**config.mk**
```make
export PLATFORM = ihp-sg13g2
export DESIGN_NAME = dfc_rx_fifo_flat
export DESIGN_NICKNAME = d
export VERILOG_FILES = /design/src/rtl/dfc_rx_fifo_if.sv /design/src/rtl/dfc_rx_fifo.sv /design/src/flat_wrapper.sv
export SDC_FILE = /design/constraint.sdc
export NUM_CORES = 1
export LEC_CHECK = 0
export BUFFER_PORTS_ARGS = -buffer_cell sg13g2_buf_2
export CAP_MARGIN = 30
export CORE_MARGIN = 17
export CORE_UTILIZATION = 60
export DETAILED_ROUTE_END_ITERATION = 10
export PLACE_DENSITY = 0.82
export SYNTH_ARGS = -nofsm -noshare
export SYNTH_HDL_FRONTEND = slang
export SYNTH_SLANG_ARGS = --single-unit
export TNS_END_PERCENT = 20
```
**constraint.sdc**
```tcl
create_clock -name clk -period 2.8 [get_ports clk]
set_input_delay 0.28 -clock clk [delete_from_list [all_inputs] [get_ports clk]]
set_output_delay 0.28 -clock clk [all_outputs]
set_load 0.01 [all_outputs]
```
**src/rtl/dfc_rx_fifo_if.sv**
```systemverilog
// dfc_rx_fifo_if
//   Bundles the two sides of the DFC receive FIFO: the delayed-flow-control
//   link (c_*) from the remote sender and the srdy/drdy consumer side (p_*).
// Signals
//   c_vld   link word valid, no per-word handshake
//   c_data  link word
//   c_fc_n  flow control back to the sender, 1 = may send, 0 = stop
//   p_srdy  FIFO not empty, p_data valid
//   p_drdy  consumer accepts the head word this cycle
//   p_data  word at the FIFO head
// Modports
//   master  environment side: drives the link word and p_drdy
//   slave   FIFO side: drives c_fc_n, p_srdy and p_data
interface dfc_rx_fifo_if #(
    parameter int width = 8
);
    logic             c_vld;
    logic [width-1:0] c_data;
    logic             c_fc_n;
    logic             p_srdy;
    logic             p_drdy;
    logic [width-1:0] p_data;

    modport master (
        output c_vld, c_data, p_drdy,
        input  c_fc_n, p_srdy, p_data
    );

    modport slave (
        input  c_vld, c_data, p_drdy,
        output c_fc_n, p_srdy, p_data
    );
endinterface

```
**src/rtl/dfc_rx_fifo.sv**
```systemverilog
// dfc_rx_fifo
//   Receive end of a delayed-flow-control link. Every word presented with
//   c_vld is captured into a circular FIFO and re-issued on the srdy/drdy
//   side in strict arrival order. A registered active-low flow-control
//   output throttles the sender; depth - threshold must cover the full
//   round trip of the flow-control loop so in-flight words always fit.
// Ports
//   clk     clock, all logic on the rising edge
//   reset   synchronous, active-high; empties the FIFO, c_fc_n goes low
//   link    dfc_rx_fifo_if.slave (c_vld, c_data, c_fc_n, p_srdy, p_drdy, p_data)
// Parameters
//   width      data word width
//   depth      number of entries (>= 2, need not be a power of two)
//   threshold  fill level above which c_fc_n is driven low
module dfc_rx_fifo #(
    parameter int width     = 8,
    parameter int depth     = 8,
    parameter int threshold = 1
) (
    input  logic          clk,
    input  logic          reset,
    dfc_rx_fifo_if.slave  link
);
    localparam int ptr_w = $clog2(depth);
    localparam int cnt_w = $clog2(depth + 1);
    localparam logic [cnt_w-1:0] depth_c = cnt_w'(depth);
    localparam logic [cnt_w-1:0] thr_c   = cnt_w'(threshold);
    localparam logic [ptr_w-1:0] last_c  = ptr_w'(depth - 1);

    logic [width-1:0] mem [depth];
    logic [ptr_w-1:0] rd_ptr;
    logic [ptr_w-1:0] wr_ptr;
    logic [cnt_w-1:0] count;
    logic [cnt_w-1:0] count_next;
    logic             fc_n;
    logic             rd;
    logic             wr;

    // Pointers wrap explicitly so depth need not be a power of two.
    function automatic logic [ptr_w-1:0] next_ptr(input logic [ptr_w-1:0] p);
        return (p == last_c) ? '0 : p + ptr_w'(1);
    endfunction

    assign link.p_srdy = (count != '0);
    assign link.p_data = mem[rd_ptr];
    assign link.c_fc_n = fc_n;

    // A simultaneous read frees a slot, so a full FIFO still accepts a word
    // in the same cycle its head is consumed.
    assign rd = link.p_srdy & link.p_drdy;
    assign wr = link.c_vld & ((count < depth_c) | rd);

    always_comb begin
        count_next = count;
        if (wr && !rd) begin
            count_next = count + cnt_w'(1);
        end else if (rd && !wr) begin
            count_next = count - cnt_w'(1);
        end
    end

    // Flow control is computed from the next fill level so the sender sees
    // the stop one cycle earlier than it would from the registered count.
    always_ff @(posedge clk) begin
        if (reset) begin
            rd_ptr <= '0;
            wr_ptr <= '0;
            count  <= '0;
            fc_n   <= 1'b0;
        end else begin
            if (wr) begin
                wr_ptr <= next_ptr(wr_ptr);
            end
            if (rd) begin
                rd_ptr <= next_ptr(rd_ptr);
            end
            count <= count_next;
            fc_n  <= (count_next <= thr_c);
        end
    end

    // Storage is deliberately not reset; emptiness is tracked by count alone.
    always_ff @(posedge clk) begin
        if (wr && !reset) begin
            mem[wr_ptr] <= link.c_data;
        end
    end
endmodule

```
**src/flat_wrapper.sv**
```systemverilog
// flat-port wrapper written by rule: the top's interface ports become plain ports
module dfc_rx_fifo_flat 
#(
    parameter int width     = 8,
    parameter int depth     = 8,
    parameter int threshold = 1
)
  (clk, reset, link_c_vld, link_c_data, link_p_drdy, link_c_fc_n, link_p_srdy, link_p_data);
  dfc_rx_fifo_if #(.width(width)) link_i ();
  input  logic clk;
  input  logic reset;
  input wire logic [$bits(link_i.c_vld)-1:0] link_c_vld;
  input wire logic [$bits(link_i.c_data)-1:0] link_c_data;
  input wire logic [$bits(link_i.p_drdy)-1:0] link_p_drdy;
  output wire logic [$bits(link_i.c_fc_n)-1:0] link_c_fc_n;
  output wire logic [$bits(link_i.p_srdy)-1:0] link_p_srdy;
  output wire logic [$bits(link_i.p_data)-1:0] link_p_data;
  assign link_i.c_vld = link_c_vld;
  assign link_i.c_data = link_c_data;
  assign link_i.p_drdy = link_p_drdy;
  assign link_c_fc_n = link_i.c_fc_n;
  assign link_p_srdy = link_i.p_srdy;
  assign link_p_data = link_i.p_data;
  dfc_rx_fifo #(.width(width), .depth(depth), .threshold(threshold)) u_core (.clk(clk), .reset(reset), .link(link_i));
endmodule
```
# After elaboration in Yosys (flattened, before gate mapping)
# Memory sizes are Yosys's and may differ from the RTL's. A register that Yosys moved wholly into a read port is not among the register bits.
# Index checks and enable logic that the tools add are counted.
# W data, S select, Z words.
[word_totals]
regBits = 11
mem_bits_rw = 64
inputBits = 12
out_inout_bits = 10
elab_cells = 31
memories = 1
[op_classes]
n_addsub = 4
n_lt_le_gt_ge = 2
n_eq_ne = 2
muxes = 8
bitwise = 3
reduce_logical = 7
[memory_table]
columns = ["memory", "depth", "word_bits", "read_ports", "rd_clocked_by_memory_dff", "write_ports", "line", "source"]
rows = [
  ["u_core.mem", 8, 8, 1, 1, 1, "dfc_rx_fifo.sv:30", "logic [width-1:0] mem [depth];"],
]
[ops]
columns = ["op", "count"]
rows = [
  ["$mux W3", 4],
  ["$mux W4", 2],
  ["$add A3 B1 Y3 const B", 2],
  ["$eq A3 B3 Y1 const B", 2],
  ["$add A4 B1 Y4 const B", 1],
  ["$le A4 B1 Y1 const B", 1],
  ["$lt A4 B4 Y1 const B", 1],
  ["$reduce_bool A4 Y1", 1],
  ["$sub A4 B1 Y4 const B", 1],
  ["$logic_and A1 B1 Y1", 3],
  ["$logic_not A1 Y1", 3],
  ["$and A1 B1 Y1", 2],
  ["$mux W1", 2],
  ["$or A1 B1 Y1", 1],
]

# Longest topological paths before layout
# Gate-level depths: netlist of run 1.
[logic_depth]
ltp_word = 9
depth_mapped = 6
depth_no_buf = 4

# Least setup slack after synthesis of run 1
# No wires, ideal clock.
[synth_path]
kind = "in2reg"
startpoint = "in link_p_drdy"
endpoint = "mem u_core.mem[5][0]"
setup_time_ns = 0.122
t_arrival_ns = 1.174
t_required_ns = 2.678
setup_slack_ns = 1.504
path_stages = 5
n_path_buf = 1
path_cell_list = "buf_8 nand2b_1 nand4_1 nor3_2 mux2_1"
[synth_via]
elab_chain_cells = 6
[synth_lines]
columns = ["item", "line", "source"]
rows = [
  ["from (decl)", "flat_wrapper.sv:14", "input wire logic [$bits(link_i.p_drdy)-1:0] link_p_drdy;"],
  ["$and A1 B1 Y1", "dfc_rx_fifo.sv:50", "assign rd = link.p_srdy & link.p_drdy;"],
  ["$or A1 B1 Y1", "dfc_rx_fifo.sv:51", "assign wr = link.c_vld & ((count < depth_c) | rd);"],
  ["$and A1 B1 Y1", "dfc_rx_fifo.sv:51", ""],
  ["$logic_and A1 B1 Y1", "dfc_rx_fifo.sv:84", "if (wr && !reset) begin"],
  ["$mux W1", "dfc_rx_fifo.sv:84", ""],
  ["$mux W1 (implied by the code)", "dfc_rx_fifo.sv:85", "mem[wr_ptr] <= link.c_data;"],
  ["to (decl)", "dfc_rx_fifo.sv:30", ""],
]
# No other way between the ends.

==> impl_results.md, run 1 <==
* Status: finished, violations left
* Failing checks: fanout limit
* Pre-CTS WS at 0.993 ns
* Vias in the first global route at 2375
* Slew Limit Fails at 0
* Area Growth Syn to Fin at 16.1%
* Largest fanout on the critical path at 8
* CP endpoint: link_p_data[2]
* CTS tree: built
* Worst r2r src: u_core.count[3]$_SDFF_PP0_
* Highest Signal Layer: Metal4
* Post-Syn Area at 6640 um^2
* Starting Density at 62.2%
* Register area share after synthesis at 57.5%
* Metal2 Wirelength at 5550 um
* Hold buffer count at cts at 0
* Critical Path RT at 2.52 ns
* Metal4 Wirelength at 303 um
* Post-cts resize count at 0
* Total Wirelength at 9990 um
* Min Tclk post-route at 1.90 ns
* Setup Skew at 0.00426 ns
* Final GP Congestion at 0.463
* Synth Instances at 258
* Crit path launch type: flop
* GR Overflow Total at 0
* DRC violations left at 0
* Setup slack, reg-to-reg at 1.22 ns
* Routed len/inst at 27.1 um
* Mapped Avg Cell Area at 25.7 um^2
* Dpl cells at 350
* Core footprint at 10700 um^2
* Post-route ant nets at 0
* Max-cap viol count at 0
* Finished Layout Cells at 369
* Lkg Pwr at 239 nW
* Max-fanout violation count at 1
* Filler Cell Count at 425
* Critical path class: reg2out
* Clock transition at path regs at 0.04 ns
* Worst r2r path cells at 4
* Clock Tree Root: buf_4
* First-pass GRT wire length at 16100 um
* Worst Hold Class: in2reg
* Critical Path End Type: primary output
* Vias at 2213
* # IOs at 22
* HPWL Detailed at 7120 um
* # Post-CTS Setup Buffers at 0
* Tcrit/Tclk final at 67.8%
* Total negative slack at 0 ns
* CTS buffer count at 17
* Unrepaired setup endpoints after global routing: false
* Worst hold slack at 0.114 ns
* Arr. time, crit path at 1.62 ns
* Reg area at 3820 um^2
* Reg2reg end: u_core.mem[1][0]$_DFFE_PP_
* GRT Overall Usage at 7.60%
* Power after layout at 2.77 mW
* Max clock buf depth at 2
* Design Area, Final at 7710 um^2
* Yosys cell types at 31
* Die footprint at 19400 um^2
* Clock latency on the worst-skew pair at 0.33 ns
* Worst-margin pin slew at 0.573 ns
* Placement Cell Area at 7300 um^2
* Clock Sinks at 78
* Utilization after layout at 72.2%
* Num tapcells at 0
* Peak VDD IR at 0.00232 V
* Num rows at 27
* Final setup margin at 0.902 ns
* Port bufs at 21
* Synth Warn # at 1
* Die X at 139 um
* Via/cell ratio at 6.00
* Drt first pass iters at 4
* Initial antenna violation count at 0
* Setup Viol. Count Final at 0
* Die height at 139 um
* Number of DRC markers in iteration 0 at 155
* Largest net degree at the start of global routing at 17
* Max transition margin at 77.2%
* # diodes at 0
* PwrDens at 359 nW/um^2
* Metal3 WL at 4140 um
* Yosys reg bits at 78
* H-Tree Depth at 4
* Fin nets at 381
* Final Hold Fails at 0
* Multi-input logic area at 2620 um^2
* Fmax at 527 MHz
* Share of post-route cells with drive strength above 1 at 11.4%
==> where the power goes <==
| part | switching, mW | internal, mW | total, mW |
|---|---|---|---|
| registers | 0.0605 | 1.70 | 1.76 |
| clock network | 0.282 | 0.432 | 0.715 |
| logic | 0.114 | 0.180 | 0.294 |
==> layer usage <==
| metal | up-vias | track usage [%] |
|---|---|---|
| Metal1 | 1172 | - |
| Metal2 | 976 | 20.3 |
| Metal3 | 65 | 11.2 |
| Metal4 | 0 | 0 |
| Metal5 | - | 0 |
==> state kept, by name, summed over array words and instances (netlist names), named ones only <==
name / flops
u_core.wr_ptr: 3
u_core.mem: 64
u_core.rd_ptr: 3
u_core.count: 4
u_core.link.c_fc_n: 1
==> final cells by class <==
cell class | count | area share (%)
Multi-Input combinational cell | 157 | 34.0
Tie cell | 78 | 7.34
Clock buffer | 17 | 5.08
Clock inverter | 2 | 0.141
Timing Repair Buffer | 30 | 3.32
Inverter | 7 | 0.494
Sequential cell | 78 | 49.6
==> kinds of logic after synthesis <==
group | after synthesis | share of synthesized area, %
multiplexers | 88 | 28.9
flip-flops | 78 | 57.5
AND/OR/NAND/NOR | 52 | 7.51
buffers and inverters | 22 | 2.84
AO/OA/AOI/OAI | 11 | 1.83
XOR/XNOR | 6 | 1.31
other | 1 | 0.109
==> worst min path at each step <==
stage | startpoint | end | slack [ns] | depth (start not counted)
6_report | reset | u_core.count[2]$_SDFF_PP0_ | 0.11 | 2
2_1_floorplan | u_core.mem[4][0]$_DFFE_PP_ | u_core.mem[4][0]$_DFFE_PP_ | 0.30 | 1
4_1_cts | reset | u_core.count[2]$_SDFF_PP0_ | 0.10 | 2
3_3_place_gp | u_core.mem[0][4]$_DFFE_PP_ | u_core.mem[0][4]$_DFFE_PP_ | 0.31 | 1
5_1_grt | reset | u_core.count[2]$_SDFF_PP0_ | 0.10 | 2
3_5_place_dp | u_core.mem[3][3]$_DFFE_PP_ | u_core.mem[3][3]$_DFFE_PP_ | 0.31 | 1
==> layout by cell type, fill, tap and decap left out, types with 5 or more instances in the layout <==
master and count:
buf_8 16, mux4_1 16, tiehi 78, nor2b_1 5, nand2b_1 5, buf_1 9
mux2_1 72, nor2_1 10, nand3_1 6, nor4_1 5, inv_1 9, buf_2 21
dfrbpq_1 78
==> Yosys cell counts, drive strengths merged <==
| cell type | number | area share (%) |
|---|---|---|
| a22oi | 1 | 0.16 |
| or3 | 1 | 0.19 |
| a21o | 1 | 0.19 |
| mux2 | 72 | 20 |
| mux4 | 16 | 9.2 |
| inv | 7 | 0.57 |
| tiehi | 1 | 0.11 |
| nor2b | 5 | 0.68 |
| nand4 | 4 | 0.66 |
| o21ai | 3 | 0.41 |
| nand2 | 5 | 0.60 |
| and4 | 1 | 0.22 |
| or4 | 1 | 0.22 |
| nor3 | 6 | 1.0 |
| nand2b | 5 | 0.68 |
| and2 | 1 | 0.14 |
| xnor2 | 3 | 0.66 |
| nor2 | 11 | 1.3 |
| xor2 | 3 | 0.66 |
| dfrbpq | 78 | 58 |
| buf | 15 | 2.3 |
| nand3 | 6 | 0.82 |
| a221oi | 3 | 0.66 |
| a21oi | 3 | 0.41 |
| nor4 | 5 | 0.82 |
| nand3b | 1 | 0.19 |
==> critical path, cell delays in order, from the launching register on <==
cell and delay, ns:
dfrbpq_1 0.32, buf_1 0.41, mux4_1 0.34, mux2_1 0.13
buf_2 0.09
Power figures use the tool's default switching activity.
==> run 2, diff against run 1 <==
--- a/config.mk
+++ b/config.mk
@@ -8,9 +8,9 @@
 export BUFFER_PORTS_ARGS = -buffer_cell sg13g2_buf_2
 export CAP_MARGIN = 30
 export CORE_MARGIN = 17
-export CORE_UTILIZATION = 60
+export CORE_UTILIZATION = 59
 export DETAILED_ROUTE_END_ITERATION = 10
-export PLACE_DENSITY = 0.82
+export PLACE_DENSITY = 0.81
 export SYNTH_ARGS = -nofsm -noshare
 export SYNTH_HDL_FRONTEND = slang
 export SYNTH_SLANG_ARGS = --single-unit
==> constraint.sdc (replaced) <==
create_clock -name clk -period 1.75 [get_ports clk]
set_input_delay 0.175 -clock clk [delete_from_list [all_inputs] [get_ports clk]]
set_output_delay 0.175 -clock clk [all_outputs]
set_load 0.01 [all_outputs]
==> run 2 against run 1 <==
Net effect: the flow still finishes with violations (fanout limit); first-iteration DRC count is 19% lower; sequential cell count is the same; sequential share of layout area decreased by 0.76 points; clock skew grew 0.0021 ns; critical path depth stayed put; register-to-register slack got worse by 0.78 ns; final cell count is 3.8% higher; via count is 5.3% higher; highest routed layer is now Metal5; core utilization grew 0.45 points; critical path type unchanged; wire length rose by 0.32%; sequential power grew 60%.
==> impl_results.md, run 2 (same netlist as run 1, synthesis figures left out) <==
* Dpl cells at 363 (+3.7%)
* DRC violations left at 0 (unchanged)
* Largest fanout on the critical path at 8 (unchanged)
* Finished Layout Cells at 383 (+3.8%)
* GR Overflow Total at 0 (unchanged)
* Area Growth Syn to Fin at 17.9%
* PwrDens at 567 nW/um^2 (+58%)
* Via/cell ratio at 6.09 (+1.5%)
* Most frequent cells in the layout: dfrbpq_1 (78), tiehi (78), mux2_1 (72)
* Number of DRC markers in iteration 0 at 126 (-19%)
* Max-cap viol count at 0 (unchanged)
* Vias at 2331 (+5.3%)
* Reg2reg end: u_core.mem[0][2]$_DFFE_PP_
* Initial antenna violation count at 0 (unchanged)
* Num rows at 27 (unchanged)
* # IOs at 22 (unchanged)
* Slew Limit Fails at 0 (unchanged)
* Port bufs at 21 (unchanged)
* HPWL Detailed at 7320 um (+2.8%)
* Die height at 140 um (+0.64%)
* Die X at 140 um (+0.64%)
* Worst-margin pin slew at 0.406 ns (-0.166 ns)
* Post-route ant nets at 0 (unchanged)
* Setup Skew at 0.00636 ns (+0.00210 ns)
* H-Tree Depth at 4 (unchanged)
* Worst hold endpoint: u_core.mem[3][2]$_DFFE_PP_
* Tcrit/Tclk final at 94.9%
* Critical Path RT at 1.57 ns (-0.95 ns)
* Core footprint at 10800 um^2 (+0.92%)
* Crit path launch type: flop
* Critical Path End Type: primary output
* CTS buffer count at 17 (unchanged)
* Clock Tree Root: buf_4
* Max transition margin at 83.8% (+6.6 points)
* Max clock buf depth at 2 (unchanged)
* First-pass GRT wire length at 15800 um (-1.3%)
* Clock Sinks at 78 (unchanged)
* Worst r2r src: u_core.count[3]$_SDFF_PP0_
* CTS tree: built
* Worst Hold Class: in2reg
* Critical path class: reg2out
* Peak VDD IR at 0.00369 V (+59%)
* Hold Path Cell Cnt at 2 (unchanged)
* Largest register FFs at 64 (unchanged)
* Num tapcells at 0 (unchanged)
* Routed len/inst at 26.2 um (-3.3%)
* Share of post-route cells with drive strength above 1 at 11.5% (+0.11 points)
* Metal3 WL at 4380 um (+5.9%)
* GRT Overall Usage at 7.49% (-0.10 points)
* Worst r2r path cells at 4 (unchanged)
* Status: finished, violations left
* Fmax at 602 MHz
* Total Wirelength at 10000 um (+0.32%)
* Unrepaired setup endpoints after global routing: false
* Final GP Congestion at 0.455 (-1.7%)
* Largest net degree at the start of global routing at 17 (unchanged)
* Clock latency on the worst-skew pair at 0.34 ns (about the same)
* Arr. time, crit path at 1.49 ns (-0.13 ns)
* Starting Density at 61.6% (-0.57 points)
* Drt first pass iters at 4 (unchanged)
* Die footprint at 19600 um^2 (+1.3%)
* Setup slack, reg-to-reg at 0.44 ns (-0.78 ns)
* Filler Cell Count at 438 (+3.1%)
* Most flops, register: u_core.mem
* Vias in the first global route at 2414 (+1.6%)
* Total negative slack at 0 ns (unchanged)
* Setup Viol. Count Final at 0 (unchanged)
* Regs by FF count: u_core.mem: 64 flops, u_core.count: 4 flops
* Fin nets at 395 (+3.7%)
* Min Tclk post-route at 1.66 ns
* Metal2 Wirelength at 5430 um (-2.2%)
* # diodes at 0 (unchanged)
* Post-cts resize count at 0 (unchanged)
* Beginning of the worst hold path: link_c_data[2]
* Clock transition at path regs at 0.03 ns (about the same)
* Failing checks: fanout limit
* Lkg Pwr at 236 nW (-1.1%)
* Max-fanout violation count at 1 (unchanged)
* Metal4 Wirelength at 203 um (-33%)
* Utilization after layout at 72.6% (+0.45 points)
* Final Hold Fails at 0 (unchanged)
## run 2: cell count changes in the layout (fill, tap and decap cells not counted)
cell / before / now
dlygate4sd3_1: 0 / 1
buf_4: 1 / 2
buf_1: 9 / 20
buf_2: 21 / 22
## run 2: metal layers
| layer | vias up | track usage [%] | part of all wire (%) |
|---|---|---|---|
| Metal1 | 1204 | - | - |
| Metal2 | 1059 | 19.3 | 54 |
| Metal3 | 66 | 11.5 | 44 |
| Metal4 | 2 | 0.166 | 2.0 |
| Metal5 | - | 0 | 0.070 |
## run 2: power breakdown
| part | switching (mW) | internal (mW) |
|---|---|---|
| clock network | 0.452 | 0.692 |
| logic | 0.187 | 0.290 |
| registers | 0.0930 | 2.72 |
| total | 0.732 | 3.70 |
## run 2: worst max-delay path by stage
| stage | start | end | slack [ns] | cells after the start |
|---|---|---|---|---|
| final | flop | link_p_data[1] | 0.09 | 4 |
| after global placement | link_c_vld | u_core.mem[0][7]$_DFFE_PP_ | 0.34 | 5 |
| after detailed placement | link_c_vld | u_core.mem[0][2]$_DFFE_PP_ | 0.32 | 5 |
| after global routing | flop | link_p_data[1] | 0.03 | 4 |
| after floorplan | link_p_drdy | u_core.mem[5][0]$_DFFE_PP_ | 0.56 | 5 |
| after CTS | flop | link_p_data[1] | 0.08 | 4 |
## run 2: repair_timing
item / 4_1_cts / 5_1_grt
hold endpoints to repair: 0 / 2
hold buffers: 0 / 1
setup buffers: 0 / 0
## run 2: critical path, cell delays in order, from the launching register on
cell and delay (ns):
dfrbpq_1 0.40, buf_4 0.26, mux4_1 0.26, mux2_1 0.13, buf_2 0.09
## run 2: cell type report
class	instances	area, um^2	area share, %
multi-input cells	157	2620	33.5
flip-flops and latches	78	3820	48.8
repair buffers	44	376	4.80
inverters	7	38.1	0.487
tie cells	78	566	7.23
clock inverters	2	10.9	0.139
clock buffers	17	392	5.01
## run 2: metrics by stage
stage | hold slack (ns) | power [mW] | cell area (um^2) | worst slack [ns]
after floorplan | 0.293 | 3.16 | 7200 | 0.559
after global placement | 0.308 | 3.29 | 7410 | 0.339
after detailed placement | 0.311 | 3.31 | 7410 | 0.322
after CTS | 0.00527 | 4.45 | 7810 | 0.0767
after global routing | 0.0609 | 4.59 | 7830 | 0.0293
final | 0.0859 | 4.44 | 7830 | 0.0893
